## src/rtl/cfg_frame_pkg.sv

```systemverilog
// cfg_frame_rx shared types and constants.
// Command frame layout and byte receiver state encoding.
package cfg_frame_pkg;

  typedef enum logic [1:0] {
    IDLE,
    START,
    DATA,
    STOP
  } rx_state_e;

  localparam int FRAME_BYTES = 3;

  localparam logic [1:0] STRT_CMD  = 2'b00;
  localparam logic [1:0] READ_EEP  = 2'b01;
  localparam logic [1:0] WRITE_EEP = 2'b10;
  localparam logic [1:0] SET_XSET  = 2'b11;

  localparam int CMD_MSB  = 19;
  localparam int CMD_LSB  = 18;
  localparam int ADDR_MSB = 17;
  localparam int ADDR_LSB = 16;

endpackage

```

## src/rtl/cfg_frame_rx_if.sv

```systemverilog
// Frame hand-off between receiver and command controller.
// master = receiver side, slave = controller side.
interface cfg_frame_if;
  logic [23:0] cfg_data;
  logic        frm_rdy;
  logic        frm_ovr;
  logic        clr_rdy;

  modport master (
    output cfg_data,
    output frm_rdy,
    output frm_ovr,
    input  clr_rdy
  );

  modport slave (
    input  cfg_data,
    input  frm_rdy,
    input  frm_ovr,
    output clr_rdy
  );
endinterface

```

## src/rtl/cfg_frame_rx_uart_byte_rx.sv

```systemverilog
// 8N1 byte receiver: RX synchroniser, baud counter, byte FSM.
// byte_vld_o / frm_err_o pulse in the stop-bit sample cycle.
module uart_byte_rx
  import cfg_frame_pkg::*;
#(
  parameter int BAUD_DIV = 2604
) (
  input  logic       clk,
  input  logic       rst_n,
  input  logic       rx_i,
  output logic [7:0] rx_byte_o,
  output logic       byte_vld_o,
  output logic       frm_err_o,
  output logic       idle_o
);

  localparam int CW = $clog2(BAUD_DIV);
  localparam logic [CW-1:0] HALF_M1 = CW'(BAUD_DIV / 2 - 1);
  localparam logic [CW-1:0] FULL_M1 = CW'(BAUD_DIV - 1);

  logic            rx_s1_q, rx_s2_q, rx_s3_q;
  rx_state_e       state_q, state_d;
  logic [CW-1:0]   cnt_q, cnt_d;
  logic [2:0]      bit_q, bit_d;
  logic [7:0]      shift_q, shift_d;

  // s3 is only the previous synced value, used for falling-edge detect
  always_ff @(posedge clk or negedge rst_n) begin
    if (!rst_n) begin
      rx_s1_q <= 1'b1;
      rx_s2_q <= 1'b1;
      rx_s3_q <= 1'b1;
    end else begin
      rx_s1_q <= rx_i;
      rx_s2_q <= rx_s1_q;
      rx_s3_q <= rx_s2_q;
    end
  end

  always_ff @(posedge clk or negedge rst_n) begin
    if (!rst_n) begin
      state_q <= IDLE;
      cnt_q   <= '0;
      bit_q   <= '0;
      shift_q <= '0;
    end else begin
      state_q <= state_d;
      cnt_q   <= cnt_d;
      bit_q   <= bit_d;
      shift_q <= shift_d;
    end
  end

  always_comb begin
    state_d    = state_q;
    cnt_d      = cnt_q;
    bit_d      = bit_q;
    shift_d    = shift_q;
    byte_vld_o = 1'b0;
    frm_err_o  = 1'b0;
    unique case (state_q)
      IDLE: begin
        if (rx_s3_q && !rx_s2_q) begin
          state_d = START;
          cnt_d   = '0;
        end
      end
      START: begin
        if (cnt_q == HALF_M1) begin
          cnt_d   = '0;
          bit_d   = '0;
          state_d = rx_s2_q ? IDLE : DATA;
        end else begin
          cnt_d = cnt_q + CW'(1);
        end
      end
      DATA: begin
        if (cnt_q == FULL_M1) begin
          cnt_d   = '0;
          shift_d = {rx_s2_q, shift_q[7:1]};
          bit_d   = bit_q + 3'd1;
          if (bit_q == 3'd7) state_d = STOP;
        end else begin
          cnt_d = cnt_q + CW'(1);
        end
      end
      STOP: begin
        if (cnt_q == FULL_M1) begin
          cnt_d      = '0;
          byte_vld_o = rx_s2_q;
          frm_err_o  = !rx_s2_q;
          state_d    = IDLE;
        end else begin
          cnt_d = cnt_q + CW'(1);
        end
      end
      default: state_d = IDLE;
    endcase
  end

  assign rx_byte_o = shift_q;
  assign idle_o    = (state_q == IDLE);

endmodule

```

## src/rtl/cfg_frame_rx.sv

```systemverilog
// Command-frame receiver: assembles 3 UART bytes into a 24-bit frame
// and holds it for the controller until clr_rdy.
module cfg_frame_rx
  import cfg_frame_pkg::*;
#(
  parameter int BAUD_DIV = 2604,
  parameter int GAP_BITS = 20
) (
  input  logic        clk,
  input  logic        rst_n,
  input  logic        RX,
  cfg_frame_if.master cfg
);

  localparam int GAP_CYC = GAP_BITS * BAUD_DIV;
  localparam int GW      = $clog2(GAP_CYC);
  localparam logic [GW-1:0] GAP_M1  = GW'(GAP_CYC - 1);
  localparam logic [1:0]    LAST_IX = 2'(FRAME_BYTES - 1);

  logic [7:0]    rx_byte;
  logic          byte_vld, frm_err, rx_idle;

  logic [1:0]    idx_q, idx_d;
  logic [15:0]   buf_q, buf_d;
  logic [GW-1:0] gap_q, gap_d;
  logic [23:0]   data_q, data_d;
  logic          rdy_q, rdy_d;
  logic          ovr_q, ovr_d;
  logic          done;

  uart_byte_rx #(
    .BAUD_DIV (BAUD_DIV)
  ) u_byte_rx (
    .clk        (clk),
    .rst_n      (rst_n),
    .rx_i       (RX),
    .rx_byte_o  (rx_byte),
    .byte_vld_o (byte_vld),
    .frm_err_o  (frm_err),
    .idle_o     (rx_idle)
  );

  always_ff @(posedge clk or negedge rst_n) begin
    if (!rst_n) begin
      idx_q  <= '0;
      buf_q  <= '0;
      gap_q  <= '0;
      data_q <= '0;
      rdy_q  <= 1'b0;
      ovr_q  <= 1'b0;
    end else begin
      idx_q  <= idx_d;
      buf_q  <= buf_d;
      gap_q  <= gap_d;
      data_q <= data_d;
      rdy_q  <= rdy_d;
      ovr_q  <= ovr_d;
    end
  end

  always_comb begin
    idx_d  = idx_q;
    buf_d  = buf_q;
    gap_d  = gap_q;
    data_d = data_q;
    rdy_d  = rdy_q;
    ovr_d  = 1'b0;
    done   = 1'b0;

    // gap timer only matters between bytes of a started frame
    if (!rx_idle || idx_q == '0) begin
      gap_d = '0;
    end else if (gap_q == GAP_M1) begin
      gap_d = '0;
      idx_d = '0;
      buf_d = '0;
    end else begin
      gap_d = gap_q + GW'(1);
    end

    unique case (1'b1)
      byte_vld: begin
        if (idx_q == LAST_IX) begin
          idx_d = '0;
          buf_d = '0;
          done  = 1'b1;
        end else begin
          idx_d = idx_q + 2'd1;
          if (idx_q == '0) buf_d[15:8] = rx_byte;
          else             buf_d[7:0]  = rx_byte;
        end
      end
      frm_err: begin
        idx_d = '0;
        buf_d = '0;
      end
      default: ;
    endcase

    if (done) begin
      if (!rdy_q || cfg.clr_rdy) begin
        data_d = {buf_q, rx_byte};
        rdy_d  = 1'b1;
      end else begin
        ovr_d = 1'b1;
      end
    end else if (cfg.clr_rdy) begin
      rdy_d = 1'b0;
    end
  end

  assign cfg.cfg_data = data_q;
  assign cfg.frm_rdy  = rdy_q;
  assign cfg.frm_ovr  = ovr_q;

endmodule
```

## src/flat_wrapper.sv

```systemverilog
// flat-port wrapper written by rule: the top's interface ports become plain ports
module cfg_frame_rx_flat import cfg_frame_pkg::*;
#(
  parameter int BAUD_DIV = 2604,
  parameter int GAP_BITS = 20
)
  (clk, rst_n, RX, cfg_cfg_data, cfg_frm_rdy, cfg_frm_ovr, cfg_clr_rdy);
  cfg_frame_if cfg_i ();
  input  logic clk;
  input  logic rst_n;
  input  logic RX;
  output wire logic [$bits(cfg_i.cfg_data)-1:0] cfg_cfg_data;
  output wire logic [$bits(cfg_i.frm_rdy)-1:0] cfg_frm_rdy;
  output wire logic [$bits(cfg_i.frm_ovr)-1:0] cfg_frm_ovr;
  input wire logic [$bits(cfg_i.clr_rdy)-1:0] cfg_clr_rdy;
  assign cfg_cfg_data = cfg_i.cfg_data;
  assign cfg_frm_rdy = cfg_i.frm_rdy;
  assign cfg_frm_ovr = cfg_i.frm_ovr;
  assign cfg_i.clr_rdy = cfg_clr_rdy;
  cfg_frame_rx #(.BAUD_DIV(BAUD_DIV), .GAP_BITS(GAP_BITS)) u_core (.clk(clk), .rst_n(rst_n), .RX(RX), .cfg(cfg_i));
endmodule
```

## config.mk

```make
export PLATFORM = asap7
export DESIGN_NAME = cfg_frame_rx_flat
export DESIGN_NICKNAME = d
export VERILOG_FILES = /design/src/rtl/cfg_frame_pkg.sv /design/src/rtl/cfg_frame_rx_if.sv /design/src/rtl/cfg_frame_rx_uart_byte_rx.sv /design/src/rtl/cfg_frame_rx.sv /design/src/flat_wrapper.sv
export SDC_FILE = /design/constraint.sdc
export NUM_CORES = 1
export LEC_CHECK = 0
export ABC_AREA = 0
export BUFFER_PORTS_ARGS = -buffer_cell BUFx2_ASAP7_75t_R
export CORE_ASPECT_RATIO = 0.75
export CORE_UTILIZATION = 60
export CORNER = BC
export CTS_CLUSTER_DIAMETER = 25
export DETAILED_ROUTE_END_ITERATION = 10
export HOLD_SLACK_MARGIN = 15.0
export MAX_ROUTING_LAYER = M5
export PLACE_DENSITY = 0.82
export RECOVER_POWER = 100
export SETUP_SLACK_MARGIN = 15.0
export SYNTH_ARGS = -nofsm -noshare
export SYNTH_HDL_FRONTEND = slang
export SYNTH_SLANG_ARGS = --single-unit
```

## constraint.sdc

```tcl
# times in ps, capacitances in fF
create_clock -name clk -period 445 [get_ports clk]
set_clock_uncertainty 20 [all_clocks]
set_input_delay 89 -clock clk [delete_from_list [all_inputs] [get_ports clk]]
set_output_delay 89 -clock clk [all_outputs]
set_load 0.5 [all_outputs]
```

==> results of run 1 <==
## worst max-delay path: stages (launching register included)
cell	delay, ps
DFFASRHQNx1_ASAP7_75t_R	63
OR2x2_ASAP7_75t_R	25
OR4x2_ASAP7_75t_R	35
OR5x1_ASAP7_75t_R	68
AO21x1_ASAP7_75t_R	51
OAI22x1_ASAP7_75t_R	18
## worst max-delay path by stage
| stage | startpoint | to | slack [ps] | cells after the start |
|---|---|---|---|---|
| final | u_core.u_byte_rx.cnt_q[0]$_DFFE_PN0P_ | u_core.buf_q[15]$_DFF_PN0_ | 146 | 5 |
| after global routing | u_core.u_byte_rx.cnt_q[0]$_DFFE_PN0P_ | u_core.buf_q[12]$_DFF_PN0_ | 142 | 5 |
| after CTS | u_core.u_byte_rx.cnt_q[0]$_DFFE_PN0P_ | u_core.buf_q[12]$_DFF_PN0_ | 148 | 5 |
| after detailed placement | u_core.u_byte_rx.cnt_q[0]$_DFFE_PN0P_ | u_core.buf_q[12]$_DFF_PN0_ | 151 | 5 |
| after global placement | u_core.u_byte_rx.cnt_q[0]$_DFFE_PN0P_ | u_core.buf_q[14]$_DFF_PN0_ | 158 | 5 |
| after floorplan | u_core.u_byte_rx.cnt_q[1]$_DFFE_PN0P_ | u_core.buf_q[10]$_DFF_PN0_ | 198 | 7 |
## sequential cells by signal (all words and copies together) (netlist names), 2 cells and up
register,flops
u_core.u_byte_rx.bit_q,3
u_core.gap_q,16
u_core.u_byte_rx.state_q,2
u_core.u_byte_rx.cnt_q,12
u_core.buf_q,16
u_core.u_byte_rx.rx_byte_o,8
u_core.cfg.cfg_data,24
u_core.idx_q,2
## layer usage
layer	vias up	wire, microns	GRT usage [%]
M1	1457	-	-
M2	2242	392	20.5
M3	204	529	18.0
M4	24	73	2.42
M5	0	22	1.91
M6	0	0	-
M7	-	0	-
## per-stage QoR
stage	hold WS [ps]	worst slack (ps)	total power [mW]	util, %	instance area, sq um
after floorplan	10.8	198	0.321	-	65.7
after global placement	11.6	158	0.323	67.3	67.8
after detailed placement	12.0	151	0.325	67.3	67.8
after CTS	16.5	148	0.507	69.5	70.0
after global routing	21.4	142	0.523	69.5	70.0
final	20.7	146	0.508	69.5	70.0
## power by group through the flow
stage	clock network [mW]	registers (mW)	logic (mW)
after CTS	0.189	0.233	0.0854
after floorplan	0	0.232	0.0888
after detailed placement	0	0.240	0.0846
after global placement	0	0.239	0.0836
after global routing	0.197	0.235	0.0903
final	0.188	0.234	0.0860
## synthesized netlist by cell type (5+ instances only)
cell                      n
BUFx2_ASAP7_75t_R        16
INVx1_ASAP7_75t_R        48
BUFx6f_ASAP7_75t_R        5
NOR2x1_ASAP7_75t_R        6
DFFASRHQNx1_ASAP7_75t_R  88
AND2x2_ASAP7_75t_R       37
OA211x2_ASAP7_75t_R      12
OR3x1_ASAP7_75t_R        14
OAI21x1_ASAP7_75t_R       5
OR2x2_ASAP7_75t_R        13
OR4x1_ASAP7_75t_R         9
OR5x1_ASAP7_75t_R         9
AOI21x1_ASAP7_75t_R      32
OA21x2_ASAP7_75t_R        6
AND3x1_ASAP7_75t_R       17
AND4x1_ASAP7_75t_R        5
NAND2x1_ASAP7_75t_R      32
OAI22x1_ASAP7_75t_R      17
## logic make-up after synthesis
family / after synthesis / synth area share (%)
compound gates: 78 / 15.3
simple gates: 152 / 23.0
xor+xnor: 4 / 1.04
buf+inv: 71 / 6.73
other cells: 1 / 0.0706
flops: 88 / 53.9
## area by class of cell
cell class / count / area [sq um] / area share, %
Inverter: 48 / 2.10 / 3.00
Clock inverter: 6 / 1.01 / 1.44
Timing Repair Buffer: 32 / 2.33 / 3.33
Sequential cell: 88 / 33.4 / 47.6
Tap cell: 64 / 1.87 / 2.67
Tie cell: 88 / 3.85 / 5.50
Clock buffer: 10 / 1.15 / 1.65
Multi-Input combinational cell: 234 / 24.3 / 34.8
==> tab_implementation.tex, run 1 <==
\begin{tabular}{lr}
\hline
Metric & Value \\
\hline
\multicolumn{2}{l}{\textbf{Status}} \\
\quad Status & complete, no violations \\
\multicolumn{2}{l}{\textbf{Min path}} \\
\quad Hold Path Depth & 1 \\
\quad Hold Startpoint & u\_core.buf\_q[8]\$\_DFF\_PN0\_ \\
\quad Path type of the worst min-delay path & flop to flop \\
\quad Endpoint with the worst hold slack & u\_core.cfg.cfg\_data[16]\$\_DFFE\_PN0P\_ \\
\multicolumn{2}{l}{\textbf{Finish}} \\
\quad Number of filler instances in the final layout & $\sim$500 \\
\quad Diode insertion count for antenna repair & 0 \\
\quad Share of final-layout standard cells stronger than drive strength 1 & 24.9\% \\
\quad Nets & 505 \\
\quad Commonest cells after routing, fill and taps aside & 88 x DFFASRHQNx1\_ASAP7\_75t\_R, 88 x TIEHIx1\_ASAP7\_75t\_R, 48 x INVx1\_ASAP7\_75t\_R \\
\quad Synthesis-to-finish area growth & 13.0\% \\
\quad Post-Layout Cell Count & 570 \\
\multicolumn{2}{l}{\textbf{Pwr}} \\
\quad Leakage Power & 34.0 nW \\
\quad Max VDD drop & slightly below 3000 uV \\
\quad Part of the power in the clock network & 37.0\% \\
\quad Switch Pwr & 189 uW \\
\quad Power per cell area & 7260 nW/um\^{}2 \\
\quad Logic pwr share & approximately 17\% \\
\quad Internal power consumption & 319 uW \\
\quad Sequential group share of total power & a little under half \\
\quad Switch share & 37.2\% \\
\multicolumn{2}{l}{\textbf{Drt}} \\
\quad Post-DRT Antenna Nets & 0 \\
\quad Number of remaining DRC errors & 0 \\
\quad Sum of routed wire length over all layers & roughly 1000 microns \\
\quad Average vias per placed instance & between 6 and 7 \\
\quad Detailed Routing Iterations Pass 1 & 3 \\
\quad Violation count after the first detailed-route iteration & 143 \\
\quad Via count & 3927 \\
\quad Final routed wire length divided by cell count & 1.78 microns \\
\multicolumn{2}{l}{\textbf{Synthesis}} \\
\quad Number of flip-flops and latches in the synthesized netlist & between 80 and 90 \\
\quad Synth warn & 1 \\
\quad Number of library cell types mapped by synthesis & 30 \\
\quad Fraction of registers with async set or reset after synthesis & 100\% \\
\quad Netlist Area Pre-Place & 61.9 sq um \\
\quad Number of standard cells after synthesis & 394 \\
\quad Area contributors post-synth & DFFASRHQNx1\_ASAP7\_75t\_R 54\%, AOI21x1\_ASAP7\_75t\_R 6.0\%, AND2x2\_ASAP7\_75t\_R 5.2\% \\
\quad Average size of a mapped cell & 0.157 sq um \\
\quad Portion of synthesized cell area occupied by the leading cell type & 53.9\% \\
\quad Leading register cell type out of synthesis & DFFASRHQNx1\_ASAP7\_75t\_R \\
\quad Share of the yosys chip area belonging to registers & 53.9\% \\
\quad Leading area contributor after synthesis & DFFASRHQNx1\_ASAP7\_75t\_R \\
\multicolumn{2}{l}{\textbf{Floorplanning}} \\
\quad Initial core utilization & between 60\% and 70\% \\
\quad Chip height & between 10 and 15 microns \\
\quad X dimension of the die & 13.7 microns \\
\quad \# IOs & 30 \\
\quad Area of the placeable core & a little over 100 sq um \\
\quad Row Count & 32 \\
\quad Total die area & around 150 sq um \\
\multicolumn{2}{l}{\textbf{Clock network}} \\
\quad CTS Root Cell & BUFx4\_ASAP7\_75t\_R \\
\quad CTS tree & built \\
\quad Number of buffers on the longest clock path & 2 \\
\quad Number of buffers inserted to repair setup after CTS & 0 \\
\quad PostCTS Resize Cnt & 0 \\
\quad Insertion delay to the later sink of the worst-skew pair & 49 ps \\
\quad CTS Sinks & 88 \\
\quad Hold buffer count at cts & 1 \\
\quad Number of H-tree levels & 3 \\
\quad Number of buffers added by the clock tree synthesis step & 9 \\
\quad Clock transition time at the flip-flop clock pins of the worst setup and hold paths & 22 ps \\
\multicolumn{2}{l}{\textbf{STA}} \\
\quad Setup Viol. Count Final & 0 \\
\quad Max Fclk & roughly 3300 MHz \\
\quad Least-Margin Pin Slew & approximately 210 ps \\
\quad RSZ-0062 raised after global routing & false \\
\quad Sum of negative setup slack & 0 ps \\
\quad Max-slew violations & 0 \\
\quad Final hold viol count & 0 \\
\quad Final Cycle Share & 67.2\% \\
\quad Normalized max-slew margin & 34.8\% \\
\quad Min Clock Period, post-route & 299 ps \\
\multicolumn{2}{l}{\textbf{Flow run}} \\
\quad Count of maximum capacitance violations & 0 \\
\multicolumn{2}{l}{\textbf{Critical path}} \\
\quad Reg-to-reg critical path startpoint & u\_core.u\_byte\_rx.cnt\_q[0]\$\_DFFE\_PN0P\_ \\
\quad R2R cell count & 5 \\
\quad Flop-to-flop setup slack & 146 ps \\
\quad Maximum net fanout on the critical path & 10 \\
\quad Crit Reg-Reg Endpoint & u\_core.buf\_q[15]\$\_DFF\_PN0\_ \\
\quad CP required & approximately 460 ps \\
\quad Kind of end point of the critical path & flop \\
\quad Critical path class & flop to flop \\
\quad Critical Path AT & 313 ps \\
\quad Kind of start point of the critical path & flop \\
\multicolumn{2}{l}{\textbf{Placement}} \\
\quad Number of buffers inserted by port buffering & 29 \\
\quad Routability cong. & about 0.57 \\
\quad Post-Place Cells & 552 \\
\quad Post-DP HPWL & roughly 720 microns \\
\multicolumn{2}{l}{\textbf{Global routing}} \\
\quad Vias in the first global route & 3570 \\
\quad First-pass GRT wire length & 1700 microns \\
\quad Maximum number of pins on one net before global-route repair & 56 \\
\quad Grt ovf & 0 \\
\quad GRT Overall Usage & 11.4\% \\
\hline
\end{tabular}
No activity file was read; power rests on OpenSTA's default activity.
==> run 2, diff against run 1 <==
==> constraint.sdc (replaced) <==
# times in ps, capacitances in fF
create_clock -name clk -period 310 [get_ports clk]
set_clock_uncertainty 20 [all_clocks]
set_input_delay 62 -clock clk [delete_from_list [all_inputs] [get_ports clk]]
set_output_delay 62 -clock clk [all_outputs]
set_load 0.5 [all_outputs]
==> run 2 against run 1 <==
Compared with the run above: routed wire length is 2.4% higher; non-clock buffer count is 10 higher; final area is 0.90% higher; die area stayed put; critical endpoint is now u_core.u_byte_rx.bit_q[1]$_DFFE_PN0P_; combinational power is 45% higher.
==> tab_implementation.tex, run 2 (synthesis results as in run 1) <==
\begin{tabular}{lr}
\hline
Metric & Value \\
\hline
\multicolumn{2}{l}{\textbf{STA}} \\
\quad Max-slew violations & 0 \\
\quad Max Fclk & between 3000 and 4000 MHz \\
\quad Setup Viol. Count Final & 0 \\
\quad Normalized max-slew margin & 62.6\% \\
\quad Sum of negative setup slack & 0 ps \\
\quad Min Clock Period, post-route & roughly 260 ps \\
\quad Least-Margin Pin Slew & 120 ps \\
\quad Final Cycle Share & 85.3\% \\
\quad Worst Slack Setup Final & 45.6 ps \\
\quad RSZ-0062 raised after global routing & false \\
\quad Final hold viol count & 0 \\
\multicolumn{2}{l}{\textbf{Clock network}} \\
\quad PostCTS Resize Cnt & 0 \\
\quad Number of buffers on the longest clock path & 2 \\
\quad Number of H-tree levels & 3 \\
\quad Insertion delay to the later sink of the worst-skew pair & 49 ps \\
\quad Number of buffers added by the clock tree synthesis step & 9 \\
\quad CTS Sinks & 88 \\
\quad CTS Root Cell & BUFx4\_ASAP7\_75t\_R \\
\quad CTS tree & built \\
\quad Clock transition time at the flip-flop clock pins of the worst setup and hold paths & about 21 ps \\
\multicolumn{2}{l}{\textbf{Drt}} \\
\quad Number of remaining DRC errors & 0 \\
\quad Sum of routed wire length over all layers & roughly 1000 microns \\
\quad DR WL M3 & between 500 and 600 microns \\
\quad Detailed Routing Iterations Pass 1 & 3 \\
\quad Final routed wire length divided by cell count & 1.79 microns \\
\quad Via count & 3928 \\
\quad Average vias per placed instance & a little under 7 \\
\quad M2 wire length & roughly 380 microns \\
\quad Post-DRT Antenna Nets & 0 \\
\quad Violation count after the first detailed-route iteration & 134 \\
\quad Wire length on M4 & 94 microns \\
\multicolumn{2}{l}{\textbf{Floorplanning}} \\
\quad X dimension of the die & $\sim$14 microns \\
\quad \# IOs & 30 \\
\quad Area of the placeable core & 101 sq um \\
\quad Initial core utilization & 61.5\% \\
\quad Row Count & 32 \\
\quad Chip height & 10.8 microns \\
\quad Total die area & around 150 sq um \\
\multicolumn{2}{l}{\textbf{Critical path}} \\
\quad Kind of start point of the critical path & flop \\
\quad Kind of end point of the critical path & flop \\
\quad Critical path class & flop to flop \\
\quad Flop-to-flop setup slack & 46 ps \\
\quad Maximum net fanout on the critical path & 14 \\
\quad Critical Path AT & 289 ps \\
\quad CP required & 334 ps \\
\multicolumn{2}{l}{\textbf{Pwr}} \\
\quad Leakage Power & approximately 35 nW \\
\quad Internal power consumption & about 460 uW \\
\quad Switch Pwr & 270 uW \\
\quad Part of the power in the clock network & 36.7\% \\
\quad Max VDD drop & roughly 3800 uV \\
\quad Switch share & 37.0\% \\
\quad Logic pwr share & 17.2\% \\
\quad Power per cell area & 10300 nW/um\^{}2 \\
\quad Sequential group share of total power & 46.1\% \\
\multicolumn{2}{l}{\textbf{Finish}} \\
\quad Final core occ & 70.1\% \\
\quad Share of final-layout standard cells stronger than drive strength 1 & between 20\% and 30\% \\
\quad Commonest cells after routing, fill and taps aside & 88 x DFFASRHQNx1\_ASAP7\_75t\_R, 88 x TIEHIx1\_ASAP7\_75t\_R, 48 x INVx1\_ASAP7\_75t\_R \\
\quad Largest register FFs & 24 \\
\quad Number of filler instances in the final layout & 490 \\
\quad Final cell area excluding filler cells & 70.6 sq um \\
\quad Nets & 515 \\
\quad Diode insertion count for antenna repair & 0 \\
\quad Synthesis-to-finish area growth & 14.1\% \\
\multicolumn{2}{l}{\textbf{Global routing}} \\
\quad Vias in the first global route & 3499 \\
\quad First-pass GRT wire length & 1730 microns \\
\quad GRT Overall Usage & about an eighth \\
\quad Grt ovf & 0 \\
\quad Maximum number of pins on one net before global-route repair & 37 \\
\multicolumn{2}{l}{\textbf{Status}} \\
\quad Status & complete, no violations \\
\multicolumn{2}{l}{\textbf{Flow run}} \\
\quad Count of maximum capacitance violations & 0 \\
\multicolumn{2}{l}{\textbf{Placement}} \\
\quad Area after DPL & 68.4 sq um \\
\quad Routability cong. & 0.573 \\
\quad Setup WS pre-CTS & 58.4 ps \\
\quad Number of buffers inserted by port buffering & 29 \\
\quad Post-DP HPWL & $\sim$740 microns \\
\multicolumn{2}{l}{\textbf{Min path}} \\
\quad Path type of the worst min-delay path & primary input to async pin \\
\hline
\end{tabular}
-- run 2: per-layer routing --
metal  share of wire (%)  up-vias  GRT usage, %
M7                     0        -             -
M6                     0        0             -
M4                   9.0       26          3.00
M5                   2.1        0          2.35
M1                     -     1477             -
M2                    37     2200          20.9
M3                    52      225          18.7
-- run 2: power by group through the flow --
stage	logic [mW]	clock network (mW)	registers, mW
after floorplan	0.127	0	0.333
after global placement	0.120	0	0.344
after detailed placement	0.122	0	0.345
after CTS	0.124	0.270	0.336
after global routing	0.132	0.282	0.338
final	0.125	0.268	0.336
-- run 2: layout make-up --
type                       instances  area [sq um]  area share [%]
inverter                          48          2.10            2.97
clock buffer                      10          1.15            1.63
tap                               64          1.87            2.64
sequential                        88          33.4            47.2
timing repair buffer              42          3.15            4.46
clock inverter                     6         0.816            1.16
multi-input combinational        234          24.3            34.5
tie                               88          3.85            5.45
-- run 2: what timing repair did --
action	CTS	global route
setup buffers	0	0
hold endpoints to repair	31	0
hold buffers	6	0
-- run 2: worst max-delay path, stage by stage (launching register included) --
cell                     delay [ps]
DFFASRHQNx1_ASAP7_75t_R          63
OR2x2_ASAP7_75t_R                26
OR4x2_ASAP7_75t_R                36
OR4x1_ASAP7_75t_R                58
OA211x2_ASAP7_75t_R              37
AO21x1_ASAP7_75t_R               17
-- run 2: metrics by stage --
step                      cells  hold WS [ps]  power (mW)
after floorplan             481          10.8       0.460
after global placement      558          11.2       0.464
after detailed placement    558          11.2       0.467
after CTS                   580          20.2       0.730
after global routing        580          21.3       0.752
final                       580          19.9       0.729
-- run 2: path summary, 6_finish.rpt --
kind	startpoint	end	cells after the start
max reg2reg	u_core.u_byte_rx.cnt_q[0]$_DFFE_PN0P_	u_core.u_byte_rx.bit_q[1]$_DFFE_PN0P_	5
max in group asynchronous	rst_n	u_core.buf_q[6]$_DFF_PN0_	3
min reg2reg	u_core.buf_q[3]$_DFF_PN0_	u_core.cfg.cfg_data[11]$_DFFE_PN0P_	1
min in group clk	u_core.buf_q[3]$_DFF_PN0_	u_core.cfg.cfg_data[11]$_DFFE_PN0P_	1
max	u_core.u_byte_rx.cnt_q[0]$_DFFE_PN0P_	u_core.u_byte_rx.bit_q[1]$_DFFE_PN0P_	5
min	rst_n	u_core.gap_q[10]$_DFF_PN0_	2
==> run 3, diff against run 2 <==
--- a/config.mk
+++ b/config.mk
@@ -7,14 +7,16 @@
 export LEC_CHECK = 0
 export ABC_AREA = 0
 export BUFFER_PORTS_ARGS = -buffer_cell BUFx2_ASAP7_75t_R
+export CELL_PAD_IN_SITES_DETAIL_PLACEMENT = 2
+export CELL_PAD_IN_SITES_GLOBAL_PLACEMENT = 2
 export CORE_ASPECT_RATIO = 0.75
-export CORE_UTILIZATION = 60
+export CORE_UTILIZATION = 43
 export CORNER = BC
 export CTS_CLUSTER_DIAMETER = 25
 export DETAILED_ROUTE_END_ITERATION = 10
 export HOLD_SLACK_MARGIN = 15.0
 export MAX_ROUTING_LAYER = M5
-export PLACE_DENSITY = 0.82
+export PLACE_DENSITY = 0.83
 export RECOVER_POWER = 100
 export SETUP_SLACK_MARGIN = 15.0
 export SYNTH_ARGS = -nofsm -noshare
==> run 3 against run 2 <==
Compared with the run above: core utilization fell by 20 points; routed wire length is 16% higher; final area rose by 0.72%; die area grew 33%; sequential cell count did not move; hold slack better by 0.81 ps; cell count grew 2.6%; clock power fell by 6%.
==> tab_implementation.tex, run 3 (synthesis results as in run 1) <==
\begin{tabular}{lr}
\hline
Metric & Value \\
\hline
\multicolumn{2}{l}{\textbf{Finish}} \\
\quad Commonest cells after routing, fill and taps aside & 88 x DFFASRHQNx1\_ASAP7\_75t\_R, 88 x TIEHIx1\_ASAP7\_75t\_R, 48 x INVx1\_ASAP7\_75t\_R \\
\quad Synthesis-to-finish area growth & 14.9\% \\
\quad Largest register FFs & 24 \\
\quad Nets & 518 \\
\quad Diode insertion count for antenna repair & 0 \\
\quad Share of final-layout standard cells stronger than drive strength 1 & 26.8\% \\
\quad Final cell area excluding filler cells & 71.2 sq um \\
\multicolumn{2}{l}{\textbf{Pwr}} \\
\quad Total power draw & 715 uW \\
\quad Max VDD drop & between 3000 and 4000 uV \\
\quad Leakage Power & 34.6 nW \\
\quad Power per cell area & 10000 nW/um\^{}2 \\
\multicolumn{2}{l}{\textbf{Global routing}} \\
\quad Maximum number of pins on one net before global-route repair & 40 \\
\quad GRT Overall Usage & 10.4\% \\
\quad Vias in the first global route & 3872 \\
\quad Grt ovf & 0 \\
\quad First-pass GRT wire length & between 1500 and 2000 microns \\
\multicolumn{2}{l}{\textbf{Critical path}} \\
\quad CP required & 325 ps \\
\quad Start point of the critical path & u\_core.u\_byte\_rx.state\_q[0]\$\_DFFE\_PN0P\_ \\
\quad Maximum net fanout on the critical path & 24 \\
\quad Kind of end point of the critical path & flop \\
\quad Kind of start point of the critical path & flop \\
\quad Critical Path AT & around 280 ps \\
\quad Critical path class & flop to flop \\
\quad Reg-to-reg critical path startpoint & u\_core.u\_byte\_rx.state\_q[0]\$\_DFFE\_PN0P\_ \\
\multicolumn{2}{l}{\textbf{Drt}} \\
\quad Sum of routed wire length over all layers & about 1200 microns \\
\quad DR WL M3 & 615 microns \\
\quad Number of remaining DRC errors & 0 \\
\quad Final routed wire length divided by cell count & 2.03 microns \\
\quad Wire length on M4 & 70 microns \\
\quad Violation count after the first detailed-route iteration & 80 \\
\quad Post-DRT Antenna Nets & 0 \\
\quad Detailed Routing Iterations Pass 1 & 3 \\
\quad Average vias per placed instance & 6.76 \\
\quad Via count & roughly 4000 \\
\quad M2 wire length & between 500 and 600 microns \\
\multicolumn{2}{l}{\textbf{STA}} \\
\quad Normalized max-slew margin & between 50\% and 60\% \\
\quad Max-slew violations & 0 \\
\quad Final hold viol count & 0 \\
\quad Sum of negative setup slack & 0 ps \\
\quad Worst hold margin & around 21 ps \\
\quad Final Cycle Share & a little under nine tenths \\
\quad Least-Margin Pin Slew & 134 ps \\
\quad Setup Viol. Count Final & 0 \\
\quad Min Clock Period, post-route & 265 ps \\
\quad RSZ-0062 raised after global routing & false \\
\quad Max Fclk & 3770 MHz \\
\multicolumn{2}{l}{\textbf{Floorplanning}} \\
\quad Total die area & 197 sq um \\
\quad Row Count & 38 \\
\quad X dimension of the die & 15.9 microns \\
\quad Initial core utilization & a little over two fifths \\
\quad \# IOs & 30 \\
\quad Chip height & about 12 microns \\
\quad Area of the placeable core & 142 sq um \\
\multicolumn{2}{l}{\textbf{Flow run}} \\
\quad Count of maximum capacitance violations & 0 \\
\multicolumn{2}{l}{\textbf{Min path}} \\
\quad Hold Startpoint & u\_core.buf\_q[9]\$\_DFF\_PN0\_ \\
\quad Path type of the worst min-delay path & flop to flop \\
\multicolumn{2}{l}{\textbf{Clock network}} \\
\quad Insertion delay to the later sink of the worst-skew pair & $\sim$50 ps \\
\quad PostCTS Resize Cnt & 0 \\
\quad CTS tree & built \\
\quad Number of buffers on the longest clock path & 2 \\
\quad Clock transition time at the flip-flop clock pins of the worst setup and hold paths & 22 ps \\
\quad CTS Sinks & 88 \\
\quad Number of buffers added by the clock tree synthesis step & 9 \\
\quad CTS Root Cell & BUFx4\_ASAP7\_75t\_R \\
\quad Number of H-tree levels & 3 \\
\multicolumn{2}{l}{\textbf{Status}} \\
\quad Status & complete, no violations \\
\multicolumn{2}{l}{\textbf{Placement}} \\
\quad Routability cong. & 0.563 \\
\quad Post-DP HPWL & approximately 850 microns \\
\quad Number of buffers inserted by port buffering & 29 \\
\quad Area after DPL & between 60 and 70 sq um \\
\hline
\end{tabular}
## run 3: changes by cell type in the layout (fill, tap and decap cells not counted)
| cell | change |
|---|---|
| BUFx3_ASAP7_75t_R | +1 |
| BUFx12_ASAP7_75t_R | -1 |
| BUFx2_ASAP7_75t_R | +3 |
| CKINVDCx5p33_ASAP7_75t_R | +2 |
| CKINVDCx6p67_ASAP7_75t_R | -1 |
| INVx3_ASAP7_75t_R | +2 |
| INVx5_ASAP7_75t_R | -2 |
| BUFx6f_ASAP7_75t_R | -1 |
## run 3: final timing paths
path / to / slack, ps / cells past startpoint
worst max-delay path: u_core.cfg.cfg_data[11]$_DFFE_PN0P_ / 45 / 6
worst min-delay path: u_core.buf_q[9]$_DFF_PN0_ / 21 / 1
worst max register to register: u_core.cfg.cfg_data[11]$_DFFE_PN0P_ / 45 / 6
worst min register to register: u_core.buf_q[9]$_DFF_PN0_ / 21 / 1
max in group asynchronous: u_core.cfg.cfg_data[8]$_DFFE_PN0P_ / 167 / 5
min in group asynchronous: u_core.u_byte_rx.rx_s1_q$_DFF_PN1_ / 22 / 4
## run 3: power by group
group | total (mW) | switching, mW | internal (mW)
clock network | 0.251 | 0.166 | 0.0858
registers | 0.336 | 0.0320 | 0.304
logic | 0.127 | 0.0788 | 0.0483
## run 3: per-layer routing
metal,vias up,share of wire [%],global-route usage (%)
M1,1483,-,-
M2,2380,41,18.6
M3,132,51,15.9
M4,25,5.8,2.57
M5,0,1.8,1.93
M6,0,0,-
M7,-,0,-
## run 3: final cells by class
| class | instances | area [sq um] |
|---|---|---|
| clock inverters | 7 | 1.05 |
| clock buffers | 9 | 0.919 |
| repair buffers | 45 | 3.31 |
| multi-input cells | 234 | 24.3 |
| flip-flops and latches | 88 | 33.4 |
| tie cells | 88 | 3.85 |
| well taps | 76 | 2.22 |
| inverters | 48 | 2.10 |
| fillers | 935 | 70.7 |
## run 3: worst max-delay path, stage by stage (launching register included)
cell and delay [ps]:
DFFASRHQNx1_ASAP7_75t_R 64, OR2x2_ASAP7_75t_R 30, OR5x1_ASAP7_75t_R 32, OR5x1_ASAP7_75t_R 30, BUFx2_ASAP7_75t_R 31, AND2x2_ASAP7_75t_R 26, AOI21x1_ASAP7_75t_R 8
## run 3: timing repair
action / in CTS / in global routing
hold buffers: 9 / 0
endpoints found under the hold margin: 24 / 0
setup buffers: 0 / 0
## run 3: stage by stage
stage / setup slack, ps / util, % / cells
2_1_floorplan: 63.4 / - / 481
3_3_place_gp: 59.9 / 48.4 / 570
3_5_place_dp: 58.0 / 48.4 / 570
4_1_cts: 52.4 / 50.2 / 595
5_1_grt: 36.5 / 50.2 / 595
6_report: 44.7 / 50.2 / 595
